### src/rtl/seg7_pkg.sv
// Shared seven-segment definitions: digit patterns {g,f,e,d,c,b,a} and the
// encoder state type.
package seg7_pkg;

    localparam logic [6:0] SEG_0     = 7'h3F;
    localparam logic [6:0] SEG_1     = 7'h06;
    localparam logic [6:0] SEG_2     = 7'h5B;
    localparam logic [6:0] SEG_3     = 7'h4F;
    localparam logic [6:0] SEG_4     = 7'h66;
    localparam logic [6:0] SEG_5     = 7'h6D;
    localparam logic [6:0] SEG_6     = 7'h7D;
    localparam logic [6:0] SEG_7     = 7'h07;
    localparam logic [6:0] SEG_8     = 7'h7F;
    localparam logic [6:0] SEG_9     = 7'h6F;
    localparam logic [6:0] SEG_BLANK = 7'h00;

    localparam int ACC_W = 10;

    typedef enum logic {
        ACCUM = 1'b0,
        DONE  = 1'b1
    } state_t;

endpackage

### src/rtl/seg7_to_digit.sv
// Combinational decoder from a seven-segment pattern to a BCD digit, with
// flags for a recognised digit and for the blank pattern.
module seg7_to_digit
    import seg7_pkg::*;
(
    input  logic [6:0] i_seg,
    output logic       o_isDigit,
    output logic       o_isBlank,
    output logic [3:0] o_digit
);

    always_comb begin
        o_isDigit = 1'b1;
        o_isBlank = 1'b0;
        o_digit   = 4'd0;
        case (i_seg)
            SEG_0:     o_digit = 4'd0;
            SEG_1:     o_digit = 4'd1;
            SEG_2:     o_digit = 4'd2;
            SEG_3:     o_digit = 4'd3;
            SEG_4:     o_digit = 4'd4;
            SEG_5:     o_digit = 4'd5;
            SEG_6:     o_digit = 4'd6;
            SEG_7:     o_digit = 4'd7;
            SEG_8:     o_digit = 4'd8;
            SEG_9:     o_digit = 4'd9;
            SEG_BLANK: begin
                o_isDigit = 1'b0;
                o_isBlank = 1'b1;
            end
            default:   o_isDigit = 1'b0;
        endcase
    end

endmodule

### src/rtl/seg_to_binary_encoder.sv
// Accumulates a most-significant-first stream of seven-segment digits into an
// 8-bit binary result with code and range error flags, valid/ready on both sides.
module seg_to_binary_encoder
    import seg7_pkg::*;
(
    input  logic       clk,
    input  logic       rst_n,
    input  logic [6:0] seg_in,
    input  logic       seg_valid,
    input  logic       seg_last,
    output logic       seg_ready,
    output logic [7:0] bin,
    output logic       err_code,
    output logic       err_range,
    output logic       bin_valid,
    input  logic       bin_ready
);

    state_t             r_state;
    logic [ACC_W-1:0]   r_acc;
    logic [2:0]         r_count;
    logic               r_errCode;
    logic               r_seenDigit;
    logic               r_segReady;
    logic               r_binValid;
    logic [7:0]         r_bin;
    logic               r_errCodeOut;
    logic               r_errRangeOut;

    logic               w_isDigit;
    logic               w_isBlank;
    logic [3:0]         w_digit;
    logic               w_xfer;
    logic [3:0]         w_digitVal;
    logic [13:0]        w_mul;
    logic [ACC_W-1:0]   w_mulSat;
    logic [ACC_W:0]     w_sum;
    logic [ACC_W-1:0]   w_accNext;
    logic               w_codeErrNow;
    logic               w_rangeFinal;

    seg7_to_digit u_decode (
        .i_seg     (seg_in),
        .o_isDigit (w_isDigit),
        .o_isBlank (w_isBlank),
        .o_digit   (w_digit)
    );

    // Both the x10 step and the digit add saturate at 1023 so an oversized
    // number can never wrap back into the legal 0..255 window.
    assign w_xfer       = seg_valid && r_segReady;
    assign w_digitVal   = w_isDigit ? w_digit : 4'd0;
    assign w_mul        = {4'b0000, r_acc} * 14'd10;
    assign w_mulSat     = (w_mul > 14'd1023) ? 10'd1023 : w_mul[ACC_W-1:0];
    assign w_sum        = {1'b0, w_mulSat} + {7'b0000000, w_digitVal};
    assign w_accNext    = w_sum[ACC_W] ? 10'd1023 : w_sum[ACC_W-1:0];
    assign w_codeErrNow = (!w_isDigit && !w_isBlank) || (w_isBlank && r_seenDigit);
    assign w_rangeFinal = (r_count > 3'd3) || (r_acc > 10'd255);

    always_ff @(posedge clk or negedge rst_n) begin
        if (!rst_n) begin
            r_state       <= ACCUM;
            r_acc         <= '0;
            r_count       <= '0;
            r_errCode     <= 1'b0;
            r_seenDigit   <= 1'b0;
            r_segReady    <= 1'b0;
            r_binValid    <= 1'b0;
            r_bin         <= '0;
            r_errCodeOut  <= 1'b0;
            r_errRangeOut <= 1'b0;
        end else begin
            case (r_state)
                ACCUM: begin
                    r_segReady <= 1'b1;
                    if (w_xfer) begin
                        r_acc       <= w_accNext;
                        r_count     <= (r_count == 3'd4) ? 3'd4 : r_count + 3'd1;
                        r_errCode   <= r_errCode || w_codeErrNow;
                        r_seenDigit <= r_seenDigit || w_isDigit;
                        if (seg_last) begin
                            r_state    <= DONE;
                            r_segReady <= 1'b0;
                        end
                    end
                end
                DONE: begin
                    // First DONE cycle publishes the result; afterwards it is
                    // frozen until the consumer takes it.
                    if (!r_binValid) begin
                        r_binValid    <= 1'b1;
                        r_errCodeOut  <= r_errCode;
                        r_errRangeOut <= w_rangeFinal;
                        r_bin         <= (r_errCode || w_rangeFinal) ? 8'h00 : r_acc[7:0];
                    end else if (bin_ready) begin
                        r_state       <= ACCUM;
                        r_segReady    <= 1'b1;
                        r_binValid    <= 1'b0;
                        r_bin         <= '0;
                        r_errCodeOut  <= 1'b0;
                        r_errRangeOut <= 1'b0;
                        r_acc         <= '0;
                        r_count       <= '0;
                        r_errCode     <= 1'b0;
                        r_seenDigit   <= 1'b0;
                    end
                end
                default: r_state <= ACCUM;
            endcase
        end
    end

    assign seg_ready = r_segReady;
    assign bin_valid = r_binValid;
    assign bin       = r_bin;
    assign err_code  = r_errCodeOut;
    assign err_range = r_errRangeOut;

endmodule

### config.mk
export PLATFORM = ihp-sg13g2
export DESIGN_NAME = seg_to_binary_encoder
export DESIGN_NICKNAME = d
export VERILOG_FILES = /design/src/rtl/seg7_pkg.sv /design/src/rtl/seg7_to_digit.sv /design/src/rtl/seg_to_binary_encoder.sv
export SDC_FILE = /design/constraint.sdc
export NUM_CORES = 1
export LEC_CHECK = 0
export ABC_AREA = 1
export BUFFER_PORTS_ARGS = -buffer_cell sg13g2_buf_2
export CORE_AREA = 25 25 108 119
export CTS_CLUSTER_DIAMETER = 120
export CTS_CLUSTER_SIZE = 8
export DETAILED_ROUTE_END_ITERATION = 8
export DIE_AREA = 0 0 133 144
export GPL_ROUTABILITY_DRIVEN = 0
export MAX_ROUTING_LAYER = Metal4
export PLACE_DENSITY = 0.8
export SYNTH_ARGS = -nofsm -noshare
export SYNTH_HDL_FRONTEND = slang
export SYNTH_SLANG_ARGS = --single-unit
### constraint.sdc
create_clock -name clk -period 4.1 [get_ports clk]
set_input_delay 0.205 -clock clk [delete_from_list [all_inputs] [get_ports clk]]
set_output_delay 0.205 -clock clk [all_outputs]
set_load 0.02 [all_outputs]
==> metrics.cfg <==
[run_status]
outcome=finished, final reports clean

[floorplanning]
rows=24
core_area_um2=7490
start_util=0.486
die_area_um2=19200
io_pins=24
die_w_um=133
die_h_um=144
n_tap_cell=0

[clock_network]
root_buffer=buf_4
ctsResizeCount=0
ctsHoldBuffers=0
cts_max_path_buffers=2
numCtsBuffers=5
cts.sinks=28
clk_latency_ns=0.19
clk_pin_slew_ns=0.05
postCtsSetupBuffers=0
cts_tree=done
htree_levels=2

[critical_path]
path_buf_inv=1
path_max_fanout=7
critical_path.startpoint_type=flop
arrival_ns=2.07
max_stage_delay_ns=0.29
cp_data_required_time_ns=4.16
crit_type=reg2reg
cp_common_cell=nand2_2
cp-end-kind=flop
path_cells=nand2_1 -> nor2_2 -> nand3_1 -> nand2_2 -> nand2_1 -> nand2_2 -> nand2_2 -> nand2_2 -> inv_4 -> nor2b_2 -> nand2_1 -> nand4_1 -> nand2_2 -> nor2_2 -> nand2_2 -> nand2_1 -> nand2_1 -> o21ai_1
crit_family=simple AND/OR/NAND/NOR gates
crit_slowest_cell=dfrbpq_1

[drt]
wirelength_metal2_um=3750
drt_iter0_markers=134
drc=0
avgRoutedWirePerCell_um=20.1
routed-wl-metal3_um=2630
drt-vias-per-instance=5.88
firstDrtPassIters=4
drtAntennaViolNets=0
wirelength_um=6620
dr_wl_metal4_um=238
via_count=1939

[sta]
fmax_ghz=0.497
slew_viol_final=0
drv_fanout=0
finalHoldViolCount=0
slew_headroom=0.865
finalCritPeriodShare=0.490
tightest_slew_ns=0.339
min_period_ns=2.01
skew_ns=0.00504
rsz0062_at_grt=no
setup_ws_ns=2.09
finalSetupTns_ns=0
finalSetupViolCount=0

[placed_design]
io_buffer_count=23
pre_cts_ws_ns=2.12
hpwl_um=5540
dp.cells=325

[yosys]
synth_cell_types=26
syn_inst=297
syn_avg_cell_area_um2=12.3
synth_top_flop_cell=dfrbpq_1
synth_seq_cells=28
yosysWarnings=1
synth_fp_nets=309
yosysSeqAreaShare=0.377
synth_area_um2=3640

[flow_run]
cap_violations=0

[grt]
grt_pass1_wl_um=10900
grt_start_max_net_pins=9
grt_pass1_vias=1873
grt_util_all_layers=0.0660
grt_overflow=0
antenna_found_initial=0

[layout]
final-instance-count-excl-fill=330
layout-drive-gt1-share=0.152
diodes=0
nNetsFinal=344
syn2layout_area_growth_pct=8.28

[power_and_ir_drop]
irDropWorstVdd_mv=2.13
p_leak_nw=239
powerDensity_nw_per_um2=340

[worst_hold_path]
hold_class=in2async

==> where the power goes <==
group	switching (W)	total (W)	internal, W
sequential	0.0000814	0.000603	0.000522
combinational	0.000398	0.000637	0.000240
clock	0.0000525	0.0000978	0.0000451
==> kinds of logic (layout without fill, tap and decap cells) <==
logic type	Yosys count	count (layout)	share of synthesized area
AOI/OAI and AO/OA	44	44	0.112
xor gates and xnor gates	14	14	0.0558
buffers and inverters	49	82	0.0828
DFF	28	28	0.377
and+or+nand+nor	162	162	0.373
==> flip-flops by register name (all words and copies together) (netlist names) <==
register	count
err_code	1
r_count	3
bin	8
r_acc	10
r_state	1
r_seenDigit	1
seg_ready	1
r_errCode	1
err_range	1
bin_valid	1
==> layer usage <==
| metal | up-vias | part of all wire | track usage |
|---|---|---|---|
| Metal1 | 1030 | - | - |
| Metal2 | 854 | 0.57 | 0.130 |
| Metal3 | 55 | 0.40 | 0.0678 |
| Metal4 | 0 | 0.036 | 0.000234 |
| Metal5 | - | 0 | - |
==> final timing paths <==
kind                                   from           to  slack, ns  cells after the start
worst max-delay path               r_acc[2]     r_acc[0]       2.09                     18
min in group clk                   seg_last      r_state       0.22                      3
max in group asynchronous             rst_n     r_acc[7]       3.36                      3
worst max register to register     r_acc[2]     r_acc[0]       2.09                     18
worst min-delay path                  rst_n    err_range       0.21                      1
worst min register to register  r_seenDigit  r_seenDigit       0.29                      2
==> stage by stage <==
step,util,area [um2],total power (W),hold slack [ns]
floorplan,-,3640,0.00108,0.262
global placement,0.516,3870,0.00123,0.276
detailed placement,0.516,3870,0.00124,0.280
CTS,0.526,3940,0.00134,0.201
global route,0.526,3940,0.00144,0.192
finish,0.526,3940,0.00134,0.206
==> synthesized netlist by cell type, drive strengths merged, types with 4 or more instances <==
cell / number / share of area
a21oi: 15 / 0.039
dfrbpq: 28 / 0.38
inv: 47 / 0.074
nand2: 85 / 0.18
nand2b: 6 / 0.015
nand3: 16 / 0.040
nand3b: 4 / 0.014
nand4: 5 / 0.015
nor2: 28 / 0.062
nor3: 10 / 0.025
o21ai: 28 / 0.070
xnor2: 10 / 0.040
xor2: 4 / 0.016
==> layout by cell type (no fill, tap or decap) <==
cell,synthesis,final
xor2_1,4,4
xnor2_1,10,10
a21oi_2,1,1
buf_2,0,23
nor3_1,10,10
and2_1,2,2
nand3_1,16,16
nand2_2,10,10
nor2b_1,2,2
inv_4,2,2
inv_2,2,2
o21ai_1,28,28
nor2b_2,1,1
nor2_1,22,22
nor2_2,6,6
dfrbpq_1,28,28
a22oi_1,1,1
and3_1,1,1
nand2_1,75,75
buf_1,1,7
nand2b_1,6,6
inv_1,43,43
a21oi_1,14,14
nand3b_1,4,4
buf_4,0,5
nor4_1,2,2
nand4_1,5,5
==> area by class of cell <==
type | instances | area [um2]
fillers | 438 | 3550
clock buffers | 5 | 72.6
repair buffers | 30 | 259
inverters | 47 | 270
multi-input cells | 220 | 1970
flip-flops and latches | 28 | 1370
Note: power is estimated with default switching activity, not from simulation.
